This design was run with modified .lib files in place of the original ASAP7 PDK's. Gate delays, capacitances and power were changed (see the excerpt below), so these are not the results of the original ASAP7. The PDK's .lef, .gds and wire RC files are unchanged.

**src/rtl/mssd_pkg.sv**
```systemverilog
// Shared definitions for the MSSD serial transmitter.
// Build option: define MSSD_TX_PARITY_EN to append an even-parity bit
// after the payload (the receiver build must agree).
package mssd_pkg;

    localparam int PORT_W = 2;
    localparam int CNT_W  = 4;

    // Transmitter controller states (exposed on state_dbg).
    typedef enum logic [2:0] {
        S_IDLE  = 3'd0,
        S_START = 3'd1,
        S_PORT  = 3'd2,
        S_CNT   = 3'd3,
        S_DATA  = 3'd4,
        S_PAR   = 3'd5
    } tx_state_t;

    // Datapath commands issued by the controller each clock.
    typedef enum logic [2:0] {
        OP_HOLD       = 3'd0,
        OP_LOAD       = 3'd1,
        OP_PORT_FIRST = 3'd2,
        OP_PORT       = 3'd3,
        OP_LEN_FIRST  = 3'd4,
        OP_LEN        = 3'd5,
        OP_DATA_FIRST = 3'd6,
        OP_DATA       = 3'd7
    } dp_op_t;

    // Frame length in bit periods for a given payload length.
    function automatic int frame_bits(input int len, input bit par_en);
        return 1 + PORT_W + CNT_W + len + (par_en ? 1 : 0);
    endfunction

endpackage

```
**src/rtl/mssd_tx_datapath.sv**
```systemverilog
// Shift registers, bit counter and parity accumulator for mssd_tx.
// The *_bit outputs always present the next bit of each field to send.
// Build option MSSD_TX_PARITY_EN adds the parity accumulator and par_bit.
module mssd_tx_datapath #(
    parameter int PORT_W = mssd_pkg::PORT_W,
    parameter int CNT_W  = mssd_pkg::CNT_W,
    parameter int DATA_W = 2**CNT_W - 1
) (
    input  logic              clk,
    input  logic              rst,
    input  logic [2:0]        op,
    input  logic [PORT_W-1:0] port,
    input  logic [CNT_W-1:0]  len,
    input  logic [DATA_W-1:0] data,
    output logic              port_bit,
    output logic              len_bit,
    output logic              data_bit,
`ifdef MSSD_TX_PARITY_EN
    output logic              par_bit,
`endif
    output logic              cnt_zero,
    output logic              len_zero
);
    import mssd_pkg::*;

    logic [PORT_W-1:0] port_sr;
    logic [CNT_W-1:0]  len_sr;
    logic [CNT_W-1:0]  len_q;
    logic [DATA_W-1:0] data_sr;
    logic [CNT_W-1:0]  cnt;

    assign port_bit = port_sr[PORT_W-1];
    assign len_bit  = len_sr[CNT_W-1];
    assign data_bit = data_sr[0];
    assign cnt_zero = (cnt == '0);
    assign len_zero = (len_q == '0);

    // Field shifters and bit counter; port/len go MSB first, data LSB first.
    always_ff @(posedge clk or negedge rst) begin
        if (!rst) begin
            port_sr <= '0;
            len_sr  <= '0;
            len_q   <= '0;
            data_sr <= '0;
            cnt     <= '0;
        end else begin
            case (dp_op_t'(op))
                OP_LOAD: begin
                    port_sr <= port;
                    len_sr  <= len;
                    len_q   <= len;
                    data_sr <= data;
                    cnt     <= '0;
                end
                OP_PORT_FIRST: begin
                    port_sr <= port_sr << 1;
                    cnt     <= CNT_W'(PORT_W - 1);
                end
                OP_PORT: begin
                    port_sr <= port_sr << 1;
                    cnt     <= cnt - 1'b1;
                end
                OP_LEN_FIRST: begin
                    len_sr <= len_sr << 1;
                    cnt    <= CNT_W'(CNT_W - 1);
                end
                OP_LEN: begin
                    len_sr <= len_sr << 1;
                    cnt    <= cnt - 1'b1;
                end
                OP_DATA_FIRST: begin
                    data_sr <= data_sr >> 1;
                    cnt     <= len_q - 1'b1;
                end
                OP_DATA: begin
                    data_sr <= data_sr >> 1;
                    cnt     <= cnt - 1'b1;
                end
                default: ;
            endcase
        end
    end

`ifdef MSSD_TX_PARITY_EN
    logic par;
    assign par_bit = par;

    // Even parity over the data bits as each one is put on the line.
    always_ff @(posedge clk or negedge rst) begin
        if (!rst) begin
            par <= 1'b0;
        end else if (dp_op_t'(op) == OP_LOAD) begin
            par <= 1'b0;
        end else if (dp_op_t'(op) == OP_DATA_FIRST || dp_op_t'(op) == OP_DATA) begin
            par <= par ^ data_sr[0];
        end
    end
`endif

endmodule

```
**src/rtl/mssd_tx.sv**
```systemverilog
// MSSD serial frame transmitter: start bit, port (MSB first), len (MSB
// first), len data bits (LSB first), optional parity, then idle high.
// Build option: MSSD_TX_PARITY_EN adds the even-parity bit period.
// Handshake: a request is taken on any clk edge where start && ready;
// ready is high only in IDLE, so start while busy is ignored.
module mssd_tx #(
    parameter int PORT_W = mssd_pkg::PORT_W,
    parameter int CNT_W  = mssd_pkg::CNT_W,
    parameter int DATA_W = 2**CNT_W - 1
) (
    input  logic              clk,
    input  logic              rst,
    input  logic              clk_en,
    input  logic              start,
    input  logic [PORT_W-1:0] port,
    input  logic [CNT_W-1:0]  len,
    input  logic [DATA_W-1:0] data,
    output logic              SerOut,
    output logic              ready,
    output logic              busy,
    output logic              done,
    output logic [2:0]        state_dbg
);
    import mssd_pkg::*;

    tx_state_t state;
    dp_op_t    op;
    logic      frame_end;
    logic      port_bit, len_bit, data_bit, cnt_zero, len_zero;
`ifdef MSSD_TX_PARITY_EN
    logic      par_bit;
`endif

    assign state_dbg = state;

    mssd_tx_datapath #(
        .PORT_W (PORT_W),
        .CNT_W  (CNT_W),
        .DATA_W (DATA_W)
    ) u_datapath (
        .clk      (clk),
        .rst      (rst),
        .op       (op),
        .port     (port),
        .len      (len),
        .data     (data),
        .port_bit (port_bit),
        .len_bit  (len_bit),
        .data_bit (data_bit),
`ifdef MSSD_TX_PARITY_EN
        .par_bit  (par_bit),
`endif
        .cnt_zero (cnt_zero),
        .len_zero (len_zero)
    );

    // Decode the datapath command and the last-bit-period condition.
    always_comb begin
        op        = OP_HOLD;
        frame_end = 1'b0;
        case (state)
            S_IDLE:  if (start && ready) op = OP_LOAD;
            S_START: if (clk_en) op = OP_PORT_FIRST;
            S_PORT: if (clk_en) begin
                if (cnt_zero) op = OP_LEN_FIRST;
                else          op = OP_PORT;
            end
            S_CNT: if (clk_en) begin
                if (!cnt_zero)      op = OP_LEN;
                else if (!len_zero) op = OP_DATA_FIRST;
`ifndef MSSD_TX_PARITY_EN
                else                frame_end = 1'b1;
`endif
            end
            S_DATA: if (clk_en) begin
                if (!cnt_zero) op = OP_DATA;
`ifndef MSSD_TX_PARITY_EN
                else           frame_end = 1'b1;
`endif
            end
`ifdef MSSD_TX_PARITY_EN
            S_PAR: frame_end = clk_en;
`endif
            default: ;
        endcase
    end

    // Controller FSM with registered line and handshake outputs.
    always_ff @(posedge clk or negedge rst) begin
        if (!rst) begin
            state  <= S_IDLE;
            SerOut <= 1'b1;
            ready  <= 1'b1;
            busy   <= 1'b0;
            done   <= 1'b0;
        end else begin
            done <= 1'b0;
            if (frame_end) begin
                state  <= S_IDLE;
                SerOut <= 1'b1;
                done   <= 1'b1;
                ready  <= 1'b1;
                busy   <= 1'b0;
            end else begin
                case (state)
                    S_IDLE: if (start && ready) begin
                        state  <= S_START;
                        SerOut <= 1'b0;
                        ready  <= 1'b0;
                        busy   <= 1'b1;
                    end
                    S_START: if (clk_en) begin
                        state  <= S_PORT;
                        SerOut <= port_bit;
                    end
                    S_PORT: if (clk_en) begin
                        if (cnt_zero) begin
                            state  <= S_CNT;
                            SerOut <= len_bit;
                        end else begin
                            SerOut <= port_bit;
                        end
                    end
                    S_CNT: if (clk_en) begin
                        if (!cnt_zero) begin
                            SerOut <= len_bit;
                        end else if (!len_zero) begin
                            state  <= S_DATA;
                            SerOut <= data_bit;
                        end
`ifdef MSSD_TX_PARITY_EN
                        else begin
                            state  <= S_PAR;
                            SerOut <= par_bit;
                        end
`endif
                    end
                    S_DATA: if (clk_en) begin
                        if (!cnt_zero) begin
                            SerOut <= data_bit;
                        end
`ifdef MSSD_TX_PARITY_EN
                        else begin
                            state  <= S_PAR;
                            SerOut <= par_bit;
                        end
`endif
                    end
                    default: ;
                endcase
            end
        end
    end

endmodule
```
**config.mk**
```make
export PLATFORM = asap7
export DESIGN_NAME = mssd_tx
export DESIGN_NICKNAME = d
export VERILOG_FILES = /design/src/rtl/mssd_pkg.sv /design/src/rtl/mssd_tx_datapath.sv /design/src/rtl/mssd_tx.sv
export SDC_FILE = /design/constraint.sdc
export NUM_CORES = 1
export LEC_CHECK = 0
export BC_NLDM_LIB_FILES = /design/modified/asap7sc7p5t_AO_RVT_FF_nldm_211120.lib /design/modified/asap7sc7p5t_INVBUF_RVT_FF_nldm_220122.lib /design/modified/asap7sc7p5t_OA_RVT_FF_nldm_211120.lib /design/modified/asap7sc7p5t_SIMPLE_RVT_FF_nldm_211120.lib /design/modified/asap7sc7p5t_SEQ_RVT_FF_nldm_220123.lib
export BUFFER_PORTS_ARGS = -buffer_cell BUFx4_ASAP7_75t_R
export CAP_MARGIN = 20
export CORE_ASPECT_RATIO = 1.1
export CORE_UTILIZATION = 35
export CORNER = BC
export DETAILED_ROUTE_END_ITERATION = 6
export MAX_ROUTING_LAYER = M5
export PLACE_DENSITY = 0.63
export SETUP_SLACK_MARGIN = 10.0
export SYNTH_ARGS = -nofsm -noshare
export SYNTH_HDL_FRONTEND = slang
export SYNTH_SLANG_ARGS = --single-unit
```
**constraint.sdc**
```tcl
# times in ps, capacitances in fF
create_clock -name clk -period 360 [get_ports clk]
set_clock_uncertainty 15 [all_clocks]
set_input_delay 36 -clock clk [delete_from_list [all_inputs] [get_ports clk]]
set_output_delay 36 -clock clk [all_outputs]
set_load 5 [all_outputs]
```
**asap7_excerpts/config.mk**
```make
# Excerpt of asap7/config.mk
# A value set with ?= is a default, which the design's own settings replace.
export DONT_USE_CELLS          = *x1p*_ASAP7* *xp*_ASAP7*
export DONT_USE_CELLS          += SDF* ICG*
export MIN_ROUTING_LAYER       ?= M2
export MIN_CLK_ROUTING_LAYER   ?= M4
export MAX_ROUTING_LAYER       ?= M7
```
**asap7_excerpts/tech.lef**
```lef
# Excerpt of asap7/lef/asap7_tech_1x_201209.lef
LAYER M1
  TYPE ROUTING ;
  DIRECTION VERTICAL ;
  PITCH 0.036 ;
  WIDTH 0.018 ;
END M1
LAYER M2
  TYPE ROUTING ;
  DIRECTION HORIZONTAL ;
  WIDTH 0.018 ;
  PITCH 0.045 0.036 ;
END M2
LAYER M3
  TYPE ROUTING ;
  DIRECTION VERTICAL ;
  PITCH 0.036 ;
  WIDTH 0.018 ;
END M3
LAYER M4
  TYPE ROUTING ;
  DIRECTION HORIZONTAL ;
  PITCH 0.048 ;
  WIDTH 0.024 ;
END M4
LAYER M5
  TYPE ROUTING ;
  DIRECTION VERTICAL ;
  PITCH 0.048 ;
  WIDTH 0.024 ;
END M5
LAYER M6
  TYPE ROUTING ;
  DIRECTION HORIZONTAL ;
  PITCH 0.064 ;
  WIDTH 0.032 ;
END M6
LAYER M7
  TYPE ROUTING ;
  DIRECTION VERTICAL ;
  PITCH 0.064 ;
  WIDTH 0.032 ;
  TYPE ROUTING ;
  DIRECTION VERTICAL ;
END M7
# Excerpt of asap7/lef/asap7sc7p5t_28_R_1x_220121a.lef
SITE asap7sc7p5t
  CLASS CORE ;
  SIZE 0.054 BY 0.270 ;
END asap7sc7p5t
```
**asap7_excerpts/setRC.tcl**
```tcl
# Excerpt of asap7/setRC.tcl
# kohm/um and fF/um, for estimates until the routed wires are extracted.
set_layer_rc -layer M2 -resistance 4.62311E-02 -capacitance 1.84542E-01
set_layer_rc -layer M3 -resistance 3.63251E-02 -capacitance 1.53955E-01
set_layer_rc -layer M4 -resistance 2.03083E-02 -capacitance 1.89434E-01
set_layer_rc -layer M5 -resistance 1.93005E-02 -capacitance 1.71593E-01
set_layer_rc -layer M6 -resistance 1.18619E-02 -capacitance 1.76146E-01
set_layer_rc -layer M7 -resistance 1.25311E-02 -capacitance 1.47030E-01
set_wire_rc -signal -resistance 3.23151E-02 -capacitance 1.73323E-01
set_wire_rc -clock -resistance 5.13971E-02 -capacitance 1.44549E-01
```
**asap7_excerpts/modified/cells.lib**
```liberty
/* modified .lib (not the original values) */
/* An excerpt, not the whole library; the values are the modified ones that the flow read. It holds,
   for a selection of cell families, the type with the most total area after synthesis (run 1). Some
   cells of the worst setup path after layout (run 1) are included. Some of that path's arcs have
   their delay table, with only the index points near the path's slews and loads. Where several
   tables fit an arc's edges, the slowest sets its delay; tables that set no delay on this path are
   left out. Further tables are examples, with their first few index points only. All files have the
   units and conditions of the first. Other cells, attributes and tables are omitted. */
/* /design/modified/asap7sc7p5t_AO_RVT_FF_nldm_211120.lib (modified) */
library (asap7sc7p5t_AO_RVT_FF_nldm_211120) {
  delay_model : table_lookup;
  capacitive_load_unit (1,ff);
  leakage_power_unit : "1pW";
  time_unit : "1ps";
  voltage_unit : "1V";
  input_threshold_pct_fall : 50;
  input_threshold_pct_rise : 50;
  nom_voltage : 0.77;
  output_threshold_pct_fall : 50;
  output_threshold_pct_rise : 50;
  slew_lower_threshold_pct_fall : 10;
  slew_lower_threshold_pct_rise : 10;
  slew_upper_threshold_pct_fall : 90;
  slew_upper_threshold_pct_rise : 90;
  lu_table_template (delay_template_7x7_x1) {
    variable_1 : input_net_transition;
    variable_2 : total_output_net_capacitance;
  }
  power_lut_template (power_template_7x7_x1) {
    variable_1 : input_transition_time;
    variable_2 : total_output_net_capacitance;
  }
  cell (AO221x1_ASAP7_75t_R) {
    area : 0.1458;
    pin (Y) {
      direction : output;
      function : "(A1 * A2) + (B1 * B2) + (C)";
      timing () {
        related_pin : "A2";
        timing_sense : positive_unate;
        timing_type : combinational;
        when : "(A1 * B1 * !B2 * !C)";
        cell_fall (delay_template_7x7_x1) {
          index_1 ("20, 40, 80");
          index_2 ("0.72, 1.44");
          values ( \
            "32.5705, 36.0661", \
            "36.4087, 39.9529", \
            "42.1354, 45.882" \
          );
        }
      }
    }
    pin (A1) {
      direction : input;
      capacitance : 0.508666;
    }
    pin (A2) {
      direction : input;
      capacitance : 0.475506;
    }
    pin (B1) {
      direction : input;
      capacitance : 0.553322;
    }
    pin (B2) {
      direction : input;
      capacitance : 0.521458;
    }
    pin (C) {
      direction : input;
      capacitance : 0.51838;
    }
  }
  cell (AOI211x1_ASAP7_75t_R) {
    area : 0.17496;
    leakage_power () {
      value : 34.5852;
    }
    pin (Y) {
      direction : output;
      function : "(!A1 * !B * !C) + (!A2 * !B * !C)";
      internal_power () {
        related_pin : "C";
        when : "(!A1 * !A2 * !B)";
        rise_power (power_template_7x7_x1) {
          index_1 ("5, 10");
          index_2 ("0.72, 1.44");
          values ( \
            "0.157329, 0.160072", \
            "0.15382, 0.155683" \
          );
        }
      }
    }
    pin (A1) {
      direction : input;
      capacitance : 0.888297;
    }
    pin (A2) {
      direction : input;
      capacitance : 0.96709;
    }
    pin (B) {
      direction : input;
      capacitance : 0.945821;
    }
    pin (C) {
      direction : input;
      capacitance : 1.02789;
    }
  }
}
/* /design/modified/asap7sc7p5t_INVBUF_RVT_FF_nldm_220122.lib (modified) */
library (asap7sc7p5t_INVBUF_RVT_FF_nldm_211120) {
  lu_table_template (delay_template_7x7_x1) {
    variable_1 : input_net_transition;
    variable_2 : total_output_net_capacitance;
  }
  cell (BUFx12f_ASAP7_75t_R) {
    area : 0.26244;
    leakage_power () {
      value : 349.646;
    }
    pin (Y) {
      direction : output;
      function : "A";
    }
    pin (A) {
      direction : input;
      capacitance : 1.76919;
    }
  }
  cell (BUFx3_ASAP7_75t_R) {
    area : 0.08748;
    pin (Y) {
      direction : output;
      function : "A";
      timing () {
        related_pin : "A";
        timing_sense : positive_unate;
        timing_type : combinational;
        cell_rise (delay_template_7x7_x1) {
          index_1 ("20, 40, 80");
          index_2 ("5.76, 11.52, 23.04, 46.08");
          values ( \
            "23.0457, 28.9941, 40.6189, 63.6767", \
            "27.1884, 33.2411, 44.8143, 67.8845", \
            "32.6219, 38.6976, 50.3404, 73.4159" \
          );
        }
      }
    }
    pin (A) {
      direction : input;
      capacitance : 0.471589;
    }
  }
  cell (INVx1_ASAP7_75t_R) {
    area : 0.04374;
    leakage_power () {
      value : 20.5482;
    }
    pin (Y) {
      direction : output;
      function : "!A";
      timing () {
        related_pin : "A";
        timing_sense : negative_unate;
        timing_type : combinational;
        cell_rise (delay_template_7x7_x1) {
          index_1 ("5, 10, 20");
          index_2 ("0.72, 1.44, 2.88");
          values ( \
            "5.14806, 7.10554, 10.9386", \
            "6.61307, 8.77241, 12.5882", \
            "8.68634, 11.5546, 16.0743" \
          );
        }
      }
    }
    pin (A) {
      direction : input;
      capacitance : 0.512787;
    }
  }
}
/* /design/modified/asap7sc7p5t_OA_RVT_FF_nldm_211120.lib (modified) */
library (asap7sc7p5t_OA_RVT_FF_nldm_211120) {
  lu_table_template (delay_template_7x7_x1) {
    variable_1 : input_net_transition;
    variable_2 : total_output_net_capacitance;
  }
  power_lut_template (power_template_7x7_x1) {
    variable_1 : input_transition_time;
    variable_2 : total_output_net_capacitance;
  }
  cell (OA211x2_ASAP7_75t_R) {
    area : 0.11664;
    leakage_power () {
      value : 110.969;
    }
    pin (Y) {
      direction : output;
      function : "(A1 * B * C) + (A2 * B * C)";
      internal_power () {
        related_pin : "C";
        when : "(!A1 * A2 * B)";
        rise_power (power_template_7x7_x1) {
          index_1 ("5, 10");
          index_2 ("1.44, 2.88");
          values ( \
            "0.227359, 0.233302", \
            "0.22525, 0.230993" \
          );
        }
      }
    }
    pin (A1) {
      direction : input;
      capacitance : 0.449168;
    }
    pin (A2) {
      direction : input;
      capacitance : 0.473448;
    }
    pin (B) {
      direction : input;
      capacitance : 0.362724;
    }
    pin (C) {
      direction : input;
      capacitance : 0.371227;
    }
  }
  cell (OAI21x1_ASAP7_75t_R) {
    area : 0.11664;
    pin (Y) {
      direction : output;
      function : "(!A1 * !A2) + (!B)";
      timing () {
        related_pin : "A1";
        timing_sense : negative_unate;
        timing_type : combinational;
        cell_rise (delay_template_7x7_x1) {
          index_1 ("40, 80");
          index_2 ("5.76, 11.52");
          values ( \
            "38.1972, 55.735", \
            "49.9056, 70.7704" \
          );
        }
      }
    }
    pin (A1) {
      direction : input;
      capacitance : 1.02854;
    }
    pin (A2) {
      direction : input;
      capacitance : 0.895504;
    }
    pin (B) {
      direction : input;
      capacitance : 1.14448;
    }
  }
}
/* /design/modified/asap7sc7p5t_SIMPLE_RVT_FF_nldm_211120.lib (modified) */
library (asap7sc7p5t_SIMPLE_RVT_FF_nldm_250407) {
  lu_table_template (delay_template_7x7) {
    variable_1 : input_net_transition;
    variable_2 : total_output_net_capacitance;
  }
  cell (AND3x1_ASAP7_75t_R) {
    area : 0.08748;
    cell_leakage_power : 64.4823;
    leakage_power () {
      value : 64.4823;
    }
    pin (Y) {
      direction : output;
      function : "(A * B * C)";
    }
    pin (A) {
      direction : input;
      capacitance : 0.483458;
    }
    pin (B) {
      direction : input;
      capacitance : 0.453211;
    }
    pin (C) {
      direction : input;
      capacitance : 0.477609;
    }
  }
  cell (AND4x1_ASAP7_75t_R) {
    area : 0.10206;
    pin (Y) {
      direction : output;
      function : "(A * B * C * D)";
      timing () {
        related_pin : "B";
        timing_sense : positive_unate;
        timing_type : combinational;
        cell_rise (delay_template_7x7) {
          index_1 ("20, 40");
          index_2 ("1.44, 2.88, 5.76");
          values ( \
            "35.2303, 41.7539, 53.0812", \
            "39.5303, 46.194, 57.7458" \
          );
        }
      }
    }
    pin (A) {
      direction : input;
      capacitance : 0.486617;
    }
    pin (B) {
      direction : input;
      capacitance : 0.454256;
    }
    pin (C) {
      direction : input;
      capacitance : 0.452962;
    }
    pin (D) {
      direction : input;
      capacitance : 0.466241;
    }
  }
  cell (NAND2x1_ASAP7_75t_R) {
    area : 0.08748;
    cell_leakage_power : 53.3066;
    leakage_power () {
      value : 53.3066;
    }
    pin (Y) {
      direction : output;
      function : "(!A) + (!B)";
      timing () {
        related_pin : "B";
        timing_sense : negative_unate;
        timing_type : combinational;
        cell_fall (delay_template_7x7) {
          index_1 ("10, 20, 40");
          index_2 ("5.76, 11.52");
          values ( \
            "14.716, 24.8337", \
            "17.3785, 27.5008", \
            "22.0707, 32.8827" \
          );
        }
      }
    }
    pin (A) {
      direction : input;
      capacitance : 0.755286;
    }
    pin (B) {
      direction : input;
      capacitance : 0.756385;
    }
  }
  cell (NOR2x1_ASAP7_75t_R) {
    area : 0.08748;
    cell_leakage_power : 53.6713;
    leakage_power () {
      value : 53.6713;
    }
    pin (Y) {
      direction : output;
      function : "(!A * !B)";
    }
    pin (A) {
      direction : input;
      capacitance : 0.751714;
    }
    pin (B) {
      direction : input;
      capacitance : 0.761891;
    }
  }
  cell (NOR3x1_ASAP7_75t_R) {
    area : 0.16038;
    pin (Y) {
      direction : output;
      function : "(!A * !B * !C)";
      timing () {
        related_pin : "A";
        timing_sense : negative_unate;
        timing_type : combinational;
        cell_fall (delay_template_7x7) {
          index_1 ("20, 40, 80");
          index_2 ("2.88, 5.76");
          values ( \
            "14.1205, 20.0218", \
            "17.989, 25.1804", \
            "23.1587, 32.6024" \
          );
        }
      }
    }
    pin (A) {
      direction : input;
      capacitance : 0.990309;
    }
    pin (B) {
      direction : input;
      capacitance : 0.963578;
    }
    pin (C) {
      direction : input;
      capacitance : 0.936468;
    }
  }
  cell (OR4x2_ASAP7_75t_R) {
    area : 0.11664;
    cell_leakage_power : 109.636;
    leakage_power () {
      value : 109.636;
    }
    pin (Y) {
      direction : output;
      function : "(A) + (B) + (C) + (D)";
      timing () {
        related_pin : "A";
        timing_sense : positive_unate;
        timing_type : combinational;
        cell_rise (delay_template_7x7) {
          index_1 ("5, 10");
          index_2 ("1.44, 2.88");
          values ( \
            "15.2407, 18.165", \
            "17.2853, 20.2087" \
          );
        }
      }
    }
    pin (A) {
      direction : input;
      capacitance : 0.656953;
    }
    pin (B) {
      direction : input;
      capacitance : 0.61397;
    }
    pin (C) {
      direction : input;
      capacitance : 0.611683;
    }
    pin (D) {
      direction : input;
      capacitance : 0.629715;
    }
  }
  cell (TIEHIx1_ASAP7_75t_R) {
    area : 0.04374;
    cell_leakage_power : 0.648635;
    leakage_power () {
      value : 0.648635;
    }
    pin (H) {
      direction : output;
      function : "1";
    }
  }
  cell (XNOR2x2_ASAP7_75t_R) {
    area : 0.16038;
    cell_leakage_power : 203.762;
    leakage_power () {
      value : 203.762;
    }
    pin (Y) {
      direction : output;
      function : "(A * B) + (!A * !B)";
      timing () {
        related_pin : "A";
        timing_sense : non_unate;
        timing_type : combinational;
        cell_rise (delay_template_7x7) {
          index_1 ("5, 10, 20");
          index_2 ("1.44, 2.88");
          values ( \
            "23.2235, 25.763", \
            "24.5176, 27.0631", \
            "26.7824, 29.3247" \
          );
        }
      }
    }
    pin (A) {
      direction : input;
      capacitance : 0.898259;
    }
    pin (B) {
      direction : input;
      capacitance : 0.841902;
    }
  }
}
/* /design/modified/asap7sc7p5t_SEQ_RVT_FF_nldm_220123.lib (modified) */
library (asap7sc7p5t_SEQ_RVT_FF_nldm_220123) {
  lu_table_template (delay_template_7x7) {
    variable_1 : input_net_transition;
    variable_2 : total_output_net_capacitance;
  }
  power_lut_template (passive_power_template_7x1) {
    variable_1 : input_transition_time;
  }
  cell (DFFASRHQNx1_ASAP7_75t_R) {
    area : 0.37908;
    leakage_power () {
      value : 184.951;
    }
    pin (QN) {
      direction : output;
      function : "IQN";
      timing () {
        related_pin : "CLK";
        timing_sense : non_unate;
        timing_type : rising_edge;
        cell_rise (delay_template_7x7) {
          index_1 ("20, 40");
          index_2 ("1.44, 2.88, 5.76, 11.52");
          values ( \
            "54.0981, 61.1547, 72.8663, 92.8238", \
            "58.8494, 65.908, 77.6187, 97.5681" \
          );
        }
      }
    }
    pin (CLK) {
      direction : input;
      capacitance : 0.513215;
      internal_power () {
        when : "(!D * !RESETN * !SETN * !QN)";
        rise_power (passive_power_template_7x1) {
          index_1 ("5, 10, 20");
          values ( \
            "0.21408, 0.210982, 0.207982" \
          );
        }
      }
    }
    pin (D) {
      direction : input;
      capacitance : 0.635898;
    }
    pin (RESETN) {
      direction : input;
      capacitance : 0.818967;
    }
    pin (SETN) {
      direction : input;
      capacitance : 1.18775;
    }
    ff (IQN,IQNN) {
      clear : "!SETN";
      clocked_on : "CLK";
      next_state : "!D";
      preset : "!RESETN";
    }
  }
}
```
# results with the modified .lib
# --- The excerpt's cells in the synthesized netlist (run 1) ---
synth_cells_by_type:
  columns: ["lib_cell", "count", "total_area_um2"]
  rows:
  - ["DFFASRHQNx1", 36, 13.647]
  - ["AOI211x1", 14, 2.449]
  - ["OA211x2", 18, 2.100]
  - ["INVx1", 23, 1.006]
  - ["OAI21x1", 8, 0.933]
  - ["AND3x1", 10, 0.875]
  - ["NAND2x1", 10, 0.875]
  - ["BUFx12f", 3, 0.787]
  - ["OR4x2", 4, 0.467]
  - ["AND4x1", 3, 0.306]
  - ["AO221x1", 2, 0.292]
  - ["NOR2x1", 3, 0.262]
  - ["BUFx3", 2, 0.175]
  - ["NOR3x1", 1, 0.160]
  - ["XNOR2x2", 1, 0.160]
  - ["TIEHIx1", 1, 0.044]
  - ["other types (19)", 84, 8.952]
  - ["all cells", 223, 33.490]

# --- Cell delays on the worst setup path of the routed design (run 1) ---
# Loads are pin plus wire capacitance. Wire resistance can move a delay away from a plain table lookup.
layout_launch:
  kind: "flip-flop to flip-flop"
  launch_clock_arrival_ps: 41.7
layout_arcs:
  columns: ["lib_cell", "pins", "edges", "wire_delay_in_ps", "input_slew_ps", "fanout", "load_fF", "arc_delay_ps", "t_out_ps"]
  rows:
  - ["DFFASRHQNx1", "CLK to QN", "rise to rise", 0.0, 27.4, 5, 3.21, 64.2, 105.8]
  - ["AND4x1", "B to Y", "rise to rise", 0.3, 35.9, 3, 1.75, 40.0, 146.1]
  - ["BUFx3", "A to Y", "rise to rise", 0.2, 23.1, 9, 6.67, 24.4, 170.6]
  - ["NAND2x1", "B to Y", "rise to fall", 0.6, 19.5, 17, 11.09, 25.5, 196.7]
  - ["OAI21x1", "A1 to Y", "fall to rise", 2.0, 49.2, 7, 7.10, 44.7, 243.5]
  - ["BUFx3", "A to Y", "rise to rise", 0.6, 64.5, 12, 12.37, 36.0, 280.0]
  - ["NOR3x1", "A to Y", "rise to fall", 3.6, 35.9, 5, 3.74, 19.0, 302.7]
  - ["AO221x1", "A2 to Y", "fall to fall", 0.6, 23.8, 1, 0.84, 33.9, 337.1]
layout_capture:
  t_arrival_ps: 337.2
  required_time_ps: 383.3
  slack_ps: 46.1

# results with the modified .lib
==> impl_metrics.csv, run 1 <==
group,metric,value,unit
status,outcome,"completed",
sta,setup_viol,0,
detailed_routing,drcViolationCount,0,
clocking,cts_tree,"done",
critical_path,cp_max_fo,17,
sta,fin_ws,46.09,ps
detailed_routing,drt-pass1-iter-count,4,
critical_path,worst_setup_path_start_kind,"flip-flop",
final_layout,multi_input_area,16.21,sq um
clocking,cts_max_level,2,
place,gp_congestion,0.6213,
clocking,clk_pin_slew,27,ps
logic_synthesis,synth_warnings,1,
sta,relSlewSlack,66.68,%
logic_synthesis,synthArstFlopShare,100.0,%
logic_synthesis,synth-compound-area-share,33.30,%
critical_path,r2r_slack,46,ps
place,port_buffers,31,
logic_synthesis,synth-simple-area-share,14.63,%
sta,maxSlewViolCount,0,
critical_path,critPathRequiredTime,383,ps
global_routing,grtUsageTotal,8.070,%
clocking,cts_buffers,5,
critical_path,r2r-end,"u_datapath.cnt[2]",
detailed_routing,vias_per_cell,6.381,
clocking,insertion_delay,43,ps
pwr,leakage,0.02020,uW
floorplan,ioPinCount,32,
logic_synthesis,ys_seq_elements,36,
logic_synthesis,synth.distinct_cells,35,
logic_synthesis,synth-seq-area-share,40.75,%
critical_path,r2r_start,"u_datapath.cnt[0]",
floorplan,die_w,11.33,microns
worst_hold_path,min_path_type,"in2reg",
critical_path,crit_chain,"AND4x1 > BUFx3 > NAND2x1 > OAI21x1 > BUFx3 > NOR3x1 > AO221x1",
clocking,cts_sinks,36,
pwr,ir_drop,1571,uV
floorplan,die_area,138.8,sq um
final_layout,fin_nets,338,
sta,period_share,87.20,%
final_layout,regArea,13.65,sq um
pwr,power_density,4288,nW/um^2
detailed_routing,drt_wl_total,670,microns
flow_run,drv_cap,0,
sta,tns,0,ps
detailed_routing,wl_per_cell,1.727,microns
sta,rsz0062_at_grt,"false",
clocking,clockRootBuffer,"BUFx2",
final_layout,diodes,0,
final_layout,fillers,483,
final_layout,syn_to_final_growth,22.86,%
logic_synthesis,syn-instance-count,223,
critical_path,startpoint,"u_datapath.cnt[0]",
critical_path,r2r_cells,7,
floorplan,core_area,92.79,sq um
critical_path,crit_path_end,"u_datapath.cnt[2]",
global_routing,grt_pass1_wl,1088,microns
logic_synthesis,synthFlopType,"DFFASRHQNx1",
logic_synthesis,synth_area_leaders,"DFFASRHQNx1 41%, AOI211x1 7.3%, OA211x2 6.3%, AO21x1 3.7%, AOI21x1 3.5%",
sta,finalHoldViolCount,0,
logic_synthesis,syn_area_per_cell,0.1502,sq um
logic_synthesis,yosys.area.top_type_share,40.75,%
place,dp_hpwl,485.1,microns
logic_synthesis,synthXorXnorAreaFrac,0.4789,%
global_routing,grt_max_degree,30,
floorplan,start_util,36.09,%
detailed_routing,dr_total_vias,2476,
logic_synthesis,synth_comb_area_leader,"compound AO/OA/AOI/OAI gates",
place,place_ws,53.61,ps
sta,fmax,3186,MHz
logic_synthesis,synthAdderAreaFrac,0,%
global_routing,grt_pass1_vias,2271,
critical_path,cp-end-kind,"flip-flop",
floorplan,rows,37,
critical_path,crit_slowest_cell,"DFFASRHQNx1",
clocking,post_cts_resized,0,
floorplan,die_h,12.26,microns
sta,worstMarginPinSlew,106.6,ps
logic_synthesis,synth.largest_area_cell,"DFFASRHQNx1",
logic_synthesis,synth_area,33.49,sq um
critical_path,cp_common_cell,"BUFx3",
critical_path,critical_path.max_stage_delay,64,ps
critical_path,crit_arrival,337,ps
worst_hold_path,worstHoldStart,"len[1]",
detailed_routing,ant_nets,0,
global_routing,overflow,0,
clocking,cts_buffer_depth,2,
critical_path,path_class,"reg2reg",
sta,layout_min_cycle_time,313.9,ps
final_layout,drive_gt1_share,40.45,%
detailed_routing,drt_iter0_drc,45,
[cell usage after synthesis (5+ instances only)]
master,instances
OA21x2,11
OA211x2,18
AO21x1,14
AND2x2,7
AOI211x1,14
DFFASRHQNx1,36
NAND2x1,10
INVx1,23
OAI21x1,8
OR3x1,5
AOI21x1,10
AO21x2,9
AND3x1,10
[metal layers]
metal,up-vias,GRT usage (%),wire (microns)
M7,-,-,0
M6,0,-,0
M5,0,1.738,15
M4,19,1.845,50
M3,136,11.97,330
M2,1363,14.78,273
M1,958,-,-
[worst min-delay path by stage]
stage | endpoint | slack [ps] | cells after the start
6_report | u_datapath.len_q[1] | 7 | 4
4_1_cts | u_datapath.len_q[1] | 5 | 4
5_1_grt | u_datapath.len_q[1] | 3 | 4
3_3_place_gp | u_datapath.len_sr[1] | 33 | 1
2_1_floorplan | SerOut | -10 | 0
3_5_place_dp | u_datapath.len_q[3] | 33 | 1
[power breakdown]
part / total [uW] / internal (uW) / switching, uW
logic: 30.5 / 14.9 / 15.5
registers: 75.5 / 74.7 / 0.776
clock network: 70.5 / 19.9 / 50.6
total: 176 / 110 / 66.9
[per-stage QoR]
stage | utilization, % | cell area [sq um] | hold slack [ps] | instances | power [uW]
floorplan | - | 35.02 | -10.21 | 258 | 91.48
global placement | 41.84 | 38.83 | 33.02 | 356 | 103.4
detailed placement | 41.84 | 38.83 | 32.55 | 356 | 103.5
CTS | 44.34 | 41.14 | 4.638 | 388 | 179.4
global route | 44.34 | 41.14 | 2.822 | 388 | 186.4
finish | 44.34 | 41.14 | 6.891 | 388 | 176.4
[logic make-up (layout without fill, tap and decap cells)]
kind of cell              after synthesis  after routing
DFF                                    36             36
buffers and inverters                  41             97
xor gates and xnor gates                1              1
and+or+nand+nor                        51             51
AOI/OAI and AO/OA                      93             93
other                                   1             36
[layout by cell type, fill, tap and decap left out, drive strengths merged]
cell,Yosys,routed
TIEHI,1,36
NOR2,3,3
BUF,17,70
NOR3,1,1
OAI21,8,8
INV,24,27
AND3,10,10
DFFASRHQN,36,36
OR2,1,1
AND2,7,7
OA31,1,1
AND5,2,2
AO21,23,23
XNOR2,1,1
OR3,5,5
AOI21,10,10
OA211,18,18
OA21,11,11
AND4,4,4
AO22,2,2
AO32,4,4
AOI211,14,14
NAND2,10,10
OR4,6,6
OR5,2,2
AO221,2,2
[final cells by class]
cell class                 count  area share (%)
clock buffer                   5          0.8859
clock inverter                 3          0.4961
inverter                      24           2.622
multi-input combinational    145           39.40
sequential                    36           33.17
tap                           74           5.245
tie                           36           3.827
timing repair buffer          65           14.35
[state kept, by name, summed over array words and instances (netlist names)]
signal / count
u_datapath.data_sr: 15
u_datapath.cnt: 4
u_datapath.len_q: 4
u_datapath.len_sr: 4
state_dbg: 3
u_datapath.port_sr: 2
SerOut: 1
busy: 1
done: 1
ready: 1
[worst max-delay path, delay by kind of cell, from the launching register on]
family                 cells  cell delay, ps
buffers and inverters      2              60
AO/OA/AOI/OAI              2              79
AND/OR/NAND/NOR            3              85
flip-flops                 1              64
[repair_timing]
item | 4_1_cts | 5_1_grt
hold endpoints to repair | 56 | 0
hold buffers | 24 | 0
setup buffers | 0 | 0
No activity file was read; power rests on OpenSTA's default activity.
==> run 2, diff against run 1 <==
--- a/config.mk
+++ b/config.mk
@@ -5,6 +5,7 @@
 export SDC_FILE = /design/constraint.sdc
 export NUM_CORES = 1
 export LEC_CHECK = 0
+export ABC_AREA = 1
 export BC_NLDM_LIB_FILES = /design/modified/asap7sc7p5t_AO_RVT_FF_nldm_211120.lib /design/modified/asap7sc7p5t_INVBUF_RVT_FF_nldm_220122.lib /design/modified/asap7sc7p5t_OA_RVT_FF_nldm_211120.lib /design/modified/asap7sc7p5t_SIMPLE_RVT_FF_nldm_211120.lib /design/modified/asap7sc7p5t_SEQ_RVT_FF_nldm_220123.lib
 export BUFFER_PORTS_ARGS = -buffer_cell BUFx4_ASAP7_75t_R
 export CAP_MARGIN = 20
# results with the modified .lib
==> impl_metrics.csv, run 2 <==
group,metric,value,unit
status,outcome,"completed",
logic_synthesis,synth_comb_area_leader,"simple AND/OR/NAND/NOR gates",
detailed_routing,ant_nets,0,
sta,finalHoldViolCount,0,
critical_path,crit_arrival,294,ps
detailed_routing,wl_per_cell,1.473,microns
clocking,cts_setup_buffers,0,
final_layout,fin_util,43.73,%
critical_path,r2r-end,"u_datapath.data_sr[8]",
sta,maxSlewViolCount,0,
detailed_routing,drt_iter0_drc,23,
place,dp_hpwl,448.5,microns
clocking,clockRootBuffer,"BUFx2",
logic_synthesis,synth_common_cells,"44 x NAND2x1, 38 x NOR2x1, 36 x DFFASRHQNx1",
critical_path,critPathRequiredTime,370,ps
logic_synthesis,synth-seq-area-share,40.15,%
logic_synthesis,synthFlopType,"DFFASRHQNx1",
clocking,cts_buffers,5,
logic_synthesis,synth.largest_area_cell,"DFFASRHQNx1",
logic_synthesis,synth-simple-area-share,32.99,%
sta,tns,0,ps
floorplan,core_area,93.33,sq um
clocking,cts_max_level,2,
detailed_routing,vias_per_cell,5.552,
final_layout,regArea,13.65,sq um
logic_synthesis,synth_area_leaders,"DFFASRHQNx1 40%, NAND2x1 11%, NOR2x1 9.8%, OAI21x1 8.9%, AO21x1 6.7%",
clocking,cts_sinks,36,
global_routing,grtUsageTotal,7.165,%
logic_synthesis,synth_most_common_cell,"NAND2x1",
sta,setup_viol,0,
final_layout,syn_to_final_growth,20.08,%
final_layout,multi_input_area,18.02,sq um
critical_path,r2r_start,"state_dbg[1]",
logic_synthesis,synth-compound-area-share,19.56,%
sta,layout_min_cycle_time,283.9,ps
place,gp_congestion,0.5964,
logic_synthesis,synth.distinct_cells,24,
floorplan,die_h,12.34,microns
pwr,ir_drop,3086,uV
detailed_routing,drcViolationCount,0,
logic_synthesis,synthAdderAreaFrac,0,%
detailed_routing,dr_total_vias,2171,
detailed_routing,dr_wl_m4,33,microns
detailed_routing,wirelength_m2,237,microns
critical_path,cp_max_fo,42,
final_layout,final_cell_mix,"44 x NAND2x1, 38 x NOR2x1, 36 x DFFASRHQNx1, 36 x TIEHIx1, 31 x BUFx4",
detailed_routing,drt-pass1-iter-count,3,
critical_path,r2r_slack,76,ps
logic_synthesis,synth_warnings,1,
critical_path,path_class,"reg2reg",
logic_synthesis,syn-instance-count,246,
logic_synthesis,yosys.area.top_type_share,40.15,%
sta,fmax,3522,MHz
detailed_routing,m3_length,286,microns
critical_path,r2r_cells,8,
critical_path,cp-end-kind,"flip-flop",
final_layout,regMostFlops,"u_datapath.data_sr",
logic_synthesis,syn_area_per_cell,0.1382,sq um
final_layout,drive_gt1_share,23.03,%
clocking,insertion_delay,41,ps
clocking,cts_buffer_depth,2,
clocking,clk_pin_slew,26,ps
logic_synthesis,synthXorXnorAreaFrac,0.4719,%
logic_synthesis,ys_seq_elements,36,
final_layout,fin_nets,342,
floorplan,die_w,11.40,microns
final_layout,diodes,0,
floorplan,start_util,36.42,%
detailed_routing,drt_wl_total,576,microns
clocking,post_cts_resized,0,
critical_path,worst_setup_path_start_kind,"flip-flop",
global_routing,grt_pass1_vias,2159,
flow_run,drv_cap,0,
sta,period_share,78.87,%
final_layout,fillers,489,
sta,relSlewSlack,68.29,%
floorplan,ioPinCount,32,
global_routing,grt_pass1_wl,1000,microns
sta,worstMarginPinSlew,101.5,ps
sta,rsz0062_at_grt,"false",
final_layout,final_common_cell,"NAND2x1",
floorplan,die_area,140.6,sq um
floorplan,rows,37,
worst_hold_path,min_path_type,"in2async",
logic_synthesis,synth_area,33.99,sq um
final_layout,largest_reg_flops,15,
global_routing,grt_max_degree,43,
place,port_buffers,31,
clocking,cts_tree,"done",
global_routing,overflow,0,
pwr,power_density,16300,nW/um^2
pwr,leakage,0.01681,uW
logic_synthesis,synthArstFlopShare,100.0,%
## run 2: changes by cell type after synthesis, moves of 7 or more
cell,before,now
AO21x1,14,26
NOR2x1,3,38
OAI21x1,8,26
AND3x1,10,0
NAND2x2,0,9
AOI211x1,14,0
OA21x2,11,2
NAND3x1,0,7
AO21x2,9,0
NAND2x1,10,44
OA211x2,18,0
## run 2: kinds of logic after synthesis
logic type,Yosys count
simple gates,109
xor+xnor,1
buf+inv,36
other cells,1
flops,36
compound gates,63
## run 2: worst max-delay path, cell delays in order, from the launching register on
cell and delay (ps):
DFFASRHQNx1 68, INVx4 12, NOR2x2 8, NAND2x1 8, NOR2x2 37, INVx2 31
NAND2x2 48, NAND2x1 12, OAI21x1 9
## run 2: what timing repair did
| item | in CTS | in global routing |
|---|---|---|
| hold buffers | 4 | 0 |
| hold endpoints to repair | 36 | 0 |
| setup endpoints to repair | 0 | 0 |
## run 2: how the worst max path moves through the flow
stage,from,end
finish,state_dbg[1],u_datapath.data_sr[8]
global route,state_dbg[0],u_datapath.data_sr[8]
CTS,state_dbg[1],u_datapath.data_sr[12]
detailed placement,state_dbg[1],u_datapath.data_sr[12]
global placement,state_dbg[1],u_datapath.data_sr[12]
floorplan,state_dbg[0],u_datapath.data_sr[0]
## run 2: power breakdown
part           switching (uW)  internal, uW
logic                     254           141
clock network            48.0          18.2
registers                53.5           151
## run 2: per-layer routing
layer | GRT usage [%] | part of all wire (%) | vias up
M4 | 1.560 | 5.7 | 20
M3 | 10.97 | 50 | 77
M1 | - | - | 878
M5 | 1.578 | 3.3 | 0
M6 | - | 0 | 0
M7 | - | 0 | -
M2 | 12.73 | 41 | 1196
## run 2: through the flow
stage | hold WS [ps] | instances | setup slack [ps] | power [uW] | instance area (sq um)
floorplan | -10.21 | 281 | 151.5 | 548.2 | 35.52
global placement | 29.85 | 380 | 90.41 | 601.4 | 40.04
detailed placement | 29.85 | 380 | 85.43 | 605.5 | 40.04
CTS | 10.23 | 391 | 82.53 | 673.1 | 40.81
global route | 9.526 | 391 | 64.17 | 701.0 | 40.81
finish | 9.249 | 391 | 76.05 | 665.3 | 40.81
## run 2: layout make-up
class,instances,area share [%]
Clock inverter,2,0.2858
Multi-Input combinational cell,173,44.16
Tie cell,36,3.859
Timing Repair Buffer,35,8.467
Inverter,30,3.608
Tap cell,74,5.288
Clock buffer,5,0.8932
Sequential cell,36,33.44
